===== config.mk =====
export PLATFORM = asap7
export DESIGN_NAME = lif_membrane_update
export DESIGN_NICKNAME = d
export VERILOG_FILES = /design/src/rtl/lif_membrane_update_pkg.sv /design/src/rtl/lif_sat_acc.sv /design/src/rtl/lif_membrane_update.sv
export SDC_FILE = /design/constraint.sdc
export NUM_CORES = 1
export LEC_CHECK = 0
export BUFFER_PORTS_ARGS = -buffer_cell BUFx4_ASAP7_75t_R
export CAP_MARGIN = 30
export CORE_MARGIN = 2
export CORE_UTILIZATION = 50
export CORNER = WC
export CTS_CLUSTER_DIAMETER = 20
export DETAILED_ROUTE_END_ITERATION = 10
export GPL_ROUTABILITY_DRIVEN = 0
export GPL_TIMING_DRIVEN = 0
export PLACE_DENSITY = 0.72
export SYNTH_ARGS = -nofsm -noshare
export SYNTH_HDL_FRONTEND = slang
export SYNTH_SLANG_ARGS = --single-unit

===== constraint.sdc =====
# times in ps, capacitances in fF
create_clock -name clk -period 1700 [get_ports clk]
set_input_delay 255 -clock clk [delete_from_list [all_inputs] [get_ports clk]]
set_output_delay 255 -clock clk [all_outputs]
set_load 2 [all_outputs]

===== src/rtl/lif_membrane_update_pkg.sv =====
// rtl/lif_membrane_update_pkg.sv - shared types, default widths and limits for the LIF membrane stage
//
// Contents:
//   N_STAGE_DEF, LS_W_DEF, REF_W_DEF : default parameter values
//   lif_state_t                      : membrane FSM state (ST_ACTIVE / ST_REFRAC)
//   lif_umax()                       : largest unsigned value of a given width

package lif_membrane_update_pkg;

  localparam int N_STAGE_DEF = 2;
  localparam int LS_W_DEF    = 2;
  localparam int REF_W_DEF   = 4;

  typedef enum logic {
    ST_ACTIVE = 1'b0,
    ST_REFRAC = 1'b1
  } lif_state_t;

  function automatic int lif_umax(input int w);
    return (1 << w) - 1;
  endfunction

endpackage


===== src/rtl/lif_sat_acc.sv =====
// rtl/lif_sat_acc.sv - signed adder that clamps its result into [lo, hi]
//
// Ports:
//   a, b   in  W  signed operands
//   lo, hi in  W  signed clamp limits (lo <= hi)
//   y      out W  clamp(a + b, lo, hi)
//
// The sum is formed one bit wider so the raw result can never wrap before
// it is compared against the limits.

module lif_sat_acc #(
  parameter int W = 6
) (
  input  logic signed [W-1:0] a,
  input  logic signed [W-1:0] b,
  input  logic signed [W-1:0] lo,
  input  logic signed [W-1:0] hi,
  output logic signed [W-1:0] y
);

  logic signed [W:0] sum;
  logic signed [W:0] lo_x;
  logic signed [W:0] hi_x;

  assign sum  = $signed({a[W-1], a}) + $signed({b[W-1], b});
  assign lo_x = $signed({lo[W-1], lo});
  assign hi_x = $signed({hi[W-1], hi});

  always_comb begin
    y = sum[W-1:0];
    if (sum < lo_x) begin
      y = lo;
    end else if (sum > hi_x) begin
      y = hi;
    end
  end

endmodule


===== src/rtl/lif_membrane_update.sv =====
// rtl/lif_membrane_update.sv - LIF membrane potential update with leak, reset and refractory period
//
// Ports:
//   clk, rst          clock and synchronous active-high reset
//   step              timestep strobe (1-cycle pulse)
//   syn_valid/syn_w/syn_inh  synaptic event, weight magnitude, inhibitory flag
//   theta             firing threshold
//   leak_shift        leak = u >> leak_shift, 0 disables leak
//   reset_mode        0 = reset to zero after spike, 1 = subtract theta
//   refrac_period     timesteps held after a spike
//   is_spike          fire decision from spike_generator (combinational on u)
//   u                 registered membrane potential
//   minus_teta        two's complement of theta for spike_generator
//   spike_out         1-cycle pulse after a firing step
//   refractory        high while in the refractory state

module lif_membrane_update
  import lif_membrane_update_pkg::*;
#(
  parameter int n_stage = N_STAGE_DEF,
  parameter int LS_W    = LS_W_DEF,
  parameter int REF_W   = REF_W_DEF,
  localparam int U_W    = n_stage + 2
) (
  input  logic             clk,
  input  logic             rst,
  input  logic             step,
  input  logic             syn_valid,
  input  logic [U_W-1:0]   syn_w,
  input  logic             syn_inh,
  input  logic [U_W-1:0]   theta,
  input  logic [LS_W-1:0]  leak_shift,
  input  logic             reset_mode,
  input  logic [REF_W-1:0] refrac_period,
  input  logic             is_spike,
  output logic [U_W-1:0]   u,
  output logic [U_W-1:0]   minus_teta,
  output logic             spike_out,
  output logic             refractory
);

  // acc needs U_W+1 magnitude bits plus sign; the u update needs one more
  // so u - leak + acc (range -UMAX..2*UMAX) is exact before clamping.
  localparam int A_W  = U_W + 2;
  localparam int X_W  = U_W + 3;
  localparam int UMAX = lif_umax(U_W);

  localparam logic signed [A_W-1:0] ACC_HI = A_W'(UMAX);
  localparam logic signed [A_W-1:0] ACC_LO = A_W'(-UMAX);
  localparam logic signed [X_W-1:0] U_HI   = X_W'(UMAX);
  localparam logic signed [X_W-1:0] U_LO   = '0;

  lif_state_t          state;
  lif_state_t          step_state;
  logic signed [A_W-1:0] acc;
  logic [REF_W-1:0]    ref_cnt;

  logic signed [A_W-1:0] ev_w;
  logic signed [A_W-1:0] acc_sum;
  logic [U_W-1:0]      leak;
  logic [U_W-1:0]      base;
  logic signed [X_W-1:0] base_x;
  logic signed [X_W-1:0] acc_x;
  logic signed [X_W-1:0] u_upd;
  logic                unused_u_hi;

  assign minus_teta = ~theta + 1'b1;

  always_comb begin
    ev_w = $signed({2'b00, syn_w});
    if (syn_inh) begin
      ev_w = -ev_w;
    end
  end

  lif_sat_acc #(.W(A_W)) u_acc_add (
    .a  (acc),
    .b  (ev_w),
    .lo (ACC_LO),
    .hi (ACC_HI),
    .y  (acc_sum)
  );

  // u >= leak always holds, so base never underflows.
  always_comb begin
    leak = '0;
    if (leak_shift != '0) begin
      leak = u >> leak_shift;
    end
  end

  assign base   = u - leak;
  assign base_x = $signed({3'b000, base});
  assign acc_x  = $signed({acc[A_W-1], acc});

  lif_sat_acc #(.W(X_W)) u_mem_add (
    .a  (base_x),
    .b  (acc_x),
    .lo (U_LO),
    .hi (U_HI),
    .y  (u_upd)
  );

  // Clamped to [0, UMAX], so the upper bits are always zero.
  assign unused_u_hi = ^u_upd[X_W-1:U_W];

  // State the neuron will be in after the current step.
  always_comb begin
    step_state = state;
    case (state)
      ST_ACTIVE: if (is_spike && refrac_period != '0) step_state = ST_REFRAC;
      ST_REFRAC: if (ref_cnt <= REF_W'(1)) step_state = ST_ACTIVE;
      default:   step_state = ST_ACTIVE;
    endcase
  end

  always_ff @(posedge clk) begin
    if (rst) begin
      state      <= ST_ACTIVE;
      u          <= '0;
      acc        <= '0;
      ref_cnt    <= '0;
      spike_out  <= 1'b0;
      refractory <= 1'b0;
    end else begin
      spike_out <= 1'b0;
      if (step) begin
        case (state)
          ST_ACTIVE: begin
            if (is_spike) begin
              u         <= reset_mode ? (u - theta) : '0;
              spike_out <= 1'b1;
              ref_cnt   <= refrac_period;
            end else begin
              u <= u_upd[U_W-1:0];
            end
          end
          ST_REFRAC: ref_cnt <= ref_cnt - 1'b1;
          default:   ref_cnt <= '0;
        endcase
        state      <= step_state;
        refractory <= (step_state == ST_REFRAC);
        // A same-cycle event opens the next timestep, unless that timestep is refractory.
        acc <= (step_state == ST_ACTIVE && syn_valid) ? ev_w : '0;
      end else if (syn_valid && state == ST_ACTIVE) begin
        acc <= acc_sum;
      end
    end
  end

endmodule


==> results of run 1 <==
-- synth_stat cells, drive strengths merged, types with 3 or more instances --
master and n:
INV 34, DFFHQN 15, BUF 13, OA21 13, FA 12, NAND2 12
AO21 9, OA211 9, OR3 9, NOR2 8, AND2 6, AND3 6
OAI21 5, AO221 4, XNOR2 4, XOR2 4, AOI21 3, MAJ 3
-- area by class of cell --
class,instances,area [um^2],area share
timing repair buffer,29,2.96,0.112
buffer,13,1.06,0.0402
clock buffer,4,0.423,0.0160
inverter,34,1.50,0.0568
sequential,15,4.37,0.165
multi-input combinational,124,14.8,0.559
tap,46,1.34,0.0507
-- kinds of logic (layout without fill, tap and decap cells) --
| logic type | count (synthesis) | count (layout) | share of synthesized area |
|---|---|---|---|
| adders and majority gates | 15 | 15 | 0.131 |
| DFF | 15 | 15 | 0.201 |
| buffers and inverters | 47 | 80 | 0.118 |
| AOI/OAI and AO/OA | 54 | 54 | 0.292 |
| xor gates and xnor gates | 8 | 8 | 0.0591 |
| and+or+nand+nor | 47 | 47 | 0.199 |
-- metrics by stage --
stage          instances  setup WS, ps
2_1_floorplan        186           820
3_3_place_gp         261           754
3_5_place_dp         261           742
4_1_cts              265           816
5_1_grt              265           789
6_report             265           814
-- state kept, by name, summed over array words and instances, names as in the netlist --
signal	flops
ref_cnt	4
state	1
spike_out	1
acc	5
u	4
-- worst paths after layout --
path,start,endpoint,slack [ps],depth (start not counted)
max,syn_w[0],acc[1],814,15
min,acc[1],acc[1],106,1
max reg2reg,u[2],u[3],906,12
min reg2reg,acc[1],acc[1],106,1
-- placed cells by master, fill, tap and decap left out --
cell type,n
BUFx4,29
NOR2x1,8
OA21x2,13
AO221x2,2
NOR3x1,1
NAND2x1,12
BUFx6f,1
AOI221x1,1
AOI21x1,3
INVx2,1
OA22x2,2
NAND3x1,1
DFFHQNx1,15
OA211x2,9
AO22x1,2
AND3x1,6
BUFx2,12
OAI22x1,2
AOI211x1,2
OR2x4,1
MAJx2,3
BUFx10,1
AO221x1,2
AO32x1,2
AND2x2,6
OR3x1,9
XOR2x2,4
OR2x2,1
AND4x1,1
FAx1,12
INVx1,33
BUFx3,3
AO21x1,9
OR4x1,1
OAI21x1,5
XNOR2x2,4
-- worst max-delay path: cells and delay by family --
family          cells  cell delay [ps]
buf+inv             4              140
compound gates      4              161
xor+xnor            1               49
fa+ha+maj           5              288
simple gates        1               35
-- layer usage --
metal | vias up | part of all wire | track usage
M7 | - | 0 | 0
M6 | 0 | 0 | 0
M5 | 0 | 0.052 | 0.0163
M4 | 18 | 0.093 | 0.0187
M3 | 112 | 0.47 | 0.0998
M2 | 925 | 0.38 | 0.104
M1 | 661 | - | -
-- power by group through the flow --
| stage | clock network [W] | registers [W] | logic [W] |
|---|---|---|---|
| final | 0.00000629 | 0.0000102 | 0.0000186 |
| after CTS | 0.00000629 | 0.0000102 | 0.0000186 |
| after floorplan | 0 | 0.0000105 | 0.0000151 |
| after global placement | 0 | 0.0000106 | 0.0000183 |
| after detailed placement | 0 | 0.0000106 | 0.0000186 |
| after global routing | 0.00000657 | 0.0000103 | 0.0000195 |
==> run metrics, run 1 <==
status completed; fraction of the cycle the final worst path needs 0.521; vias about 1,700; H-tree levels 1; Die Height between 10 and 15 um; Unique masters post-synth 34; final setup fails 0; Nets 253; CP Max Fanout 6; Worst Hold Class reg -> reg; drt first pass iters 4; clock buffer depth 2; largest area contributor in the netlist DFFHQNx1; M4 Routed Length roughly 41 um; most used flip-flop cell after synthesis DFFHQNx1; largest cells by area after synthesis DFFHQNx1, FAx1, INVx1; Final Critical Period roughly 900 ps; layout cell share with drive strength beyond 1 0.420; 1st-iter DRT viols 15; filler instances 228; Worst Hold Slack ~110 ps; Fin Setup TNS 0 ps; pin count of the biggest net entering global routing 11; clock sink count 15; fin. max-slew vios 0; Initial Utilization 0.535; core box area between 40 and 50 um^2; CP most frequent cell FAx1; TritonCTS clock tree done; cell area after synthesis 21.7 um^2; ANT nets after route 0; max_cap viols 0; PwrDens around 1300 nW/um^2; M3 Routed Length ~210 um; Slew HR 0.543; fin util 0.652; Worst-Margin Slew between 100 and 150 ps; Port Buffers 29; CTS clk-pin slew, worst paths ~45 ps; # diodes 0; Clock Skew approximately 6.5 ps; Slowest-stage cell, CP FAx1; drt total wl 439 um; die width around 11 um; Net Sw Frac 0.355; Post-route DRC 0; Tot Pwr roughly 0.000035 W; Skew-Pair Late Insertion Delay 67 ps; post-synthesis sequential area ratio 0.201; WL/cell between 1.5 and 2 um; Worst Setup End Kind register; Async SR Flop Fraction 0; Vias/cell between 6 and 7; Critical Path RT between 1500 and 2000 ps; RSZ-0062 raised after global routing false; Yosys reg bits 15; die area about 110 um^2; Ys Warns 1; CTS Buf Count 3; IO Pins 31; postcts setup bufs 0; site row count 23; final hold violation count 0; area grow syn2layout 21.7%; Mean Syn Cell Area about 0.12 um^2; Worst VDD drop approximately 0.53 mV; HPWL after DPL 377 um; Placed Instance Area roughly 26 um^2; worst-path cell chain BUFx4 -> AND2x2 -> XNOR2x2 -> FAx1 -> INVx1 -> FAx1 -> FAx1 -> INVx1 -> FAx1 -> FAx1 -> INVx1 -> AO21x1 -> OA211x2 -> OA22x2 -> AOI211x1; cell area after layout ~26 um^2; vias in the first global route around 1,600; startpoint types input pin; Setup CP Type in -> reg; wl on M2 roughly 170 um; syn nets 219; CP max stage delay roughly 130 ps; Synth top area share 0.201; fmax between 1000 and 1500 MHz; Combinational Power Share 0.529; Pleak about 290 nW; first-pass GRT wire length 731 um; Total Routing Usage GR 0.0494; Seq pwr share 0.292; sw power roughly 0.000012 W; power share of the clock group 0.179; cts hold-fix bufs 0; grt total ovfl 0; cells after synthesis 186; CTS Root Cell BUFx2; CP arrival approximately 930 ps; cts repair resizes 0; internal power about 0.000022 W
(Power assumes the default switching activity.)
==> inputs of run 2 (changes only) <==
- PLACE_DENSITY: 0.72 -> 0.75
- clock period: 1700 -> 788 ps (I/O delays scaled with it)
==> run 2 against run 1 <==
Global-route usage up 0.33 points. First-iteration DRC count up 130%. Die area unchanged. Largest cell class unchanged. Core utilization up 0.32 points.
==> run metrics, run 2 (same netlist as run 1, synthesis figures left out) <==
CTS Buf Count 3 (unchanged); IO Pins 31 (unchanged); Skew-Pair Late Insertion Delay 65 ps (-2 ps); Worst Setup End Kind register; Worst Hold Class in -> reg; Nets 256 (+1.2%); M4 Routed Length 38 um (-7.3%); Biggest register acc; Slew HR 0.527 (-0.0157); CTS Root Cell BUFx2; fraction of the cycle the final worst path needs 0.977; PwrDens 2730 nW/um^2 (+110%); ANT nets after route 0 (unchanged); Setup CP Type in -> reg; most common cell after layout, fill and taps aside INVx1; die area 112 um^2 (unchanged); pin count of the biggest net entering global routing 11 (unchanged); startpoint types input pin; Critical Path RT 831 ps (-913 ps); clock buffer depth 2 (unchanged); Total Routing Usage GR 0.0527 (+0.00326); Port Buffers 29 (unchanged); Fin Setup TNS 0 ps (unchanged); fmax about 1300 MHz; site row count 23 (unchanged); clock sink count 15 (unchanged); cts hold-fix bufs 0 (unchanged); WL/cell 1.75 um (+5.6%); CTS clk-pin slew, worst paths 45 ps (about the same); die width 10.6 um (unchanged); Buffers & Inverters on Critical Path 4 (unchanged); Vias/cell 6.37 (-1.6%); wl on M2 159 um (-4.2%); HPWL after DPL 395 um (+4.7%); number of flip-flops in the largest register 5 (unchanged); largest delay contributor family on the critical path adder cells; layout cell share with drive strength beyond 1 0.432 (+0.0123); M3 Routed Length 249 um (+20%); Clock Skew 6.00 ps (-0.502 ps); first-pass GRT wire length 769 um (+5.2%); drt first pass iters 3 (-1); grt total ovfl 0 (unchanged); Pleak 295 nW (+1.5%); status completed; final worst slack 18.5 ps (-796 ps); final setup fails 0 (unchanged); Worst VDD drop 1.05 mV (+99%); H-tree levels 1 (unchanged); CP max stage delay 145 ps (+11 ps); CP most frequent cell FAx1; final hold violation count 0 (unchanged); area grow syn2layout 22.3%; max_cap viols 0 (unchanged); Initial Utilization 0.535 (unchanged); CP arrival 812 ps (-117 ps); TritonCTS clock tree done; Slowest-stage cell, CP FAx1; RSZ-0062 raised after global routing false; Post-route DRC 0 (unchanged); vias 1,708 (-0.47%); worst-path cell chain BUFx4 -> AND2x2 -> XNOR2x2 -> FAx1 -> INVx1 -> FAx1 -> FAx1 -> INVx1 -> FAx1 -> FAx1 -> INVx1 -> AO21x1 -> OA211x2 -> OA22x2 -> AOI211x1; core box area 40.6 um^2 (unchanged); vias in the first global route 1,695 (+3.7%); drt total wl 469 um (+6.8%); CP Max Fanout 6 (unchanged); fin. max-slew vios 0 (unchanged); most frequent cells in the layout INVx1, BUFx4, DFFHQNx1; Worst-Margin Slew 151 ps (+5.03 ps); biggest regs acc: 5 flops, ref_cnt: 4 flops, u: 4 flops; # diodes 0 (unchanged); Die Height 10.6 um (unchanged); pre-CTS worst setup slack -46.6 ps (-789 ps); Final Critical Period between 700 and 800 ps; 1st-iter DRT viols 34 (+19)
## run 2: report_power, final
| group | total, W | switching [W] | internal [W] |
|---|---|---|---|
| sequential | 0.0000220 | 0.00000186 | 0.0000201 |
| clock | 0.00000981 | 0.00000579 | 0.00000401 |
| combinational | 0.0000407 | 0.0000191 | 0.0000214 |
## run 2: worst reg2reg max path, stage by stage, from the launching register on
cell      delay (ps)
DFFHQNx1         106
INVx1             32
NAND2x1           31
FAx1              29
INVx1             27
FAx1              37
FAx1              42
INVx1             28
FAx1              48
FAx1             145
INVx1             47
AO21x1            46
OA211x2           55
OA22x2            42
AOI211x1          23
## run 2: routing by layer
layer / up-vias / GRT usage / part of all wire
M1: 668 / - / -
M2: 919 / 0.102 / 0.34
M3: 99 / 0.117 / 0.53
M4: 22 / 0.0130 / 0.081
M5: 0 / 0.0215 / 0.047
M6: 0 / 0 / 0
M7: - / 0 / 0
## run 2: area by class of cell
class	instances	area, um^2
multi-input cells	124	14.8
fillers	232	14.0
flip-flops and latches	15	4.37
repair buffers	32	3.21
inverters	34	1.52
well taps	46	1.34
plain buffers	13	1.06
clock buffers	4	0.292
## run 2: what timing repair did
item | CTS | global route
pin swaps | 2 | 1
gates resized for setup | 0 | 1
endpoints found under the setup margin | 2 | 3
setup buffers | 2 | 1
## run 2: worst paths after layout
kind / start / endpoint / slack (ps) / cells after the start
worst max-delay path: syn_w[0] / acc[1] / 18 / 15
worst min-delay path: rst / acc[1] / 75 / 2
worst max register to register: acc[0] / acc[1] / 32 / 14
worst min register to register: acc[1] / acc[1] / 107 / 1
## run 2: per-stage QoR
stage / area [um^2] / power [W] / std cells / util / hold slack, ps
after global placement: 26.0 / 0.0000619 / 261 / 0.641 / 106
after CTS: 26.5 / 0.0000727 / 267 / 0.653 / 73.6
after detailed placement: 26.0 / 0.0000628 / 261 / 0.641 / 108
after global routing: 26.6 / 0.0000755 / 268 / 0.655 / 72.0
after floorplan: 21.7 / 0.0000548 / 186 / - / 100
final: 26.6 / 0.0000725 / 268 / 0.655 / 74.8
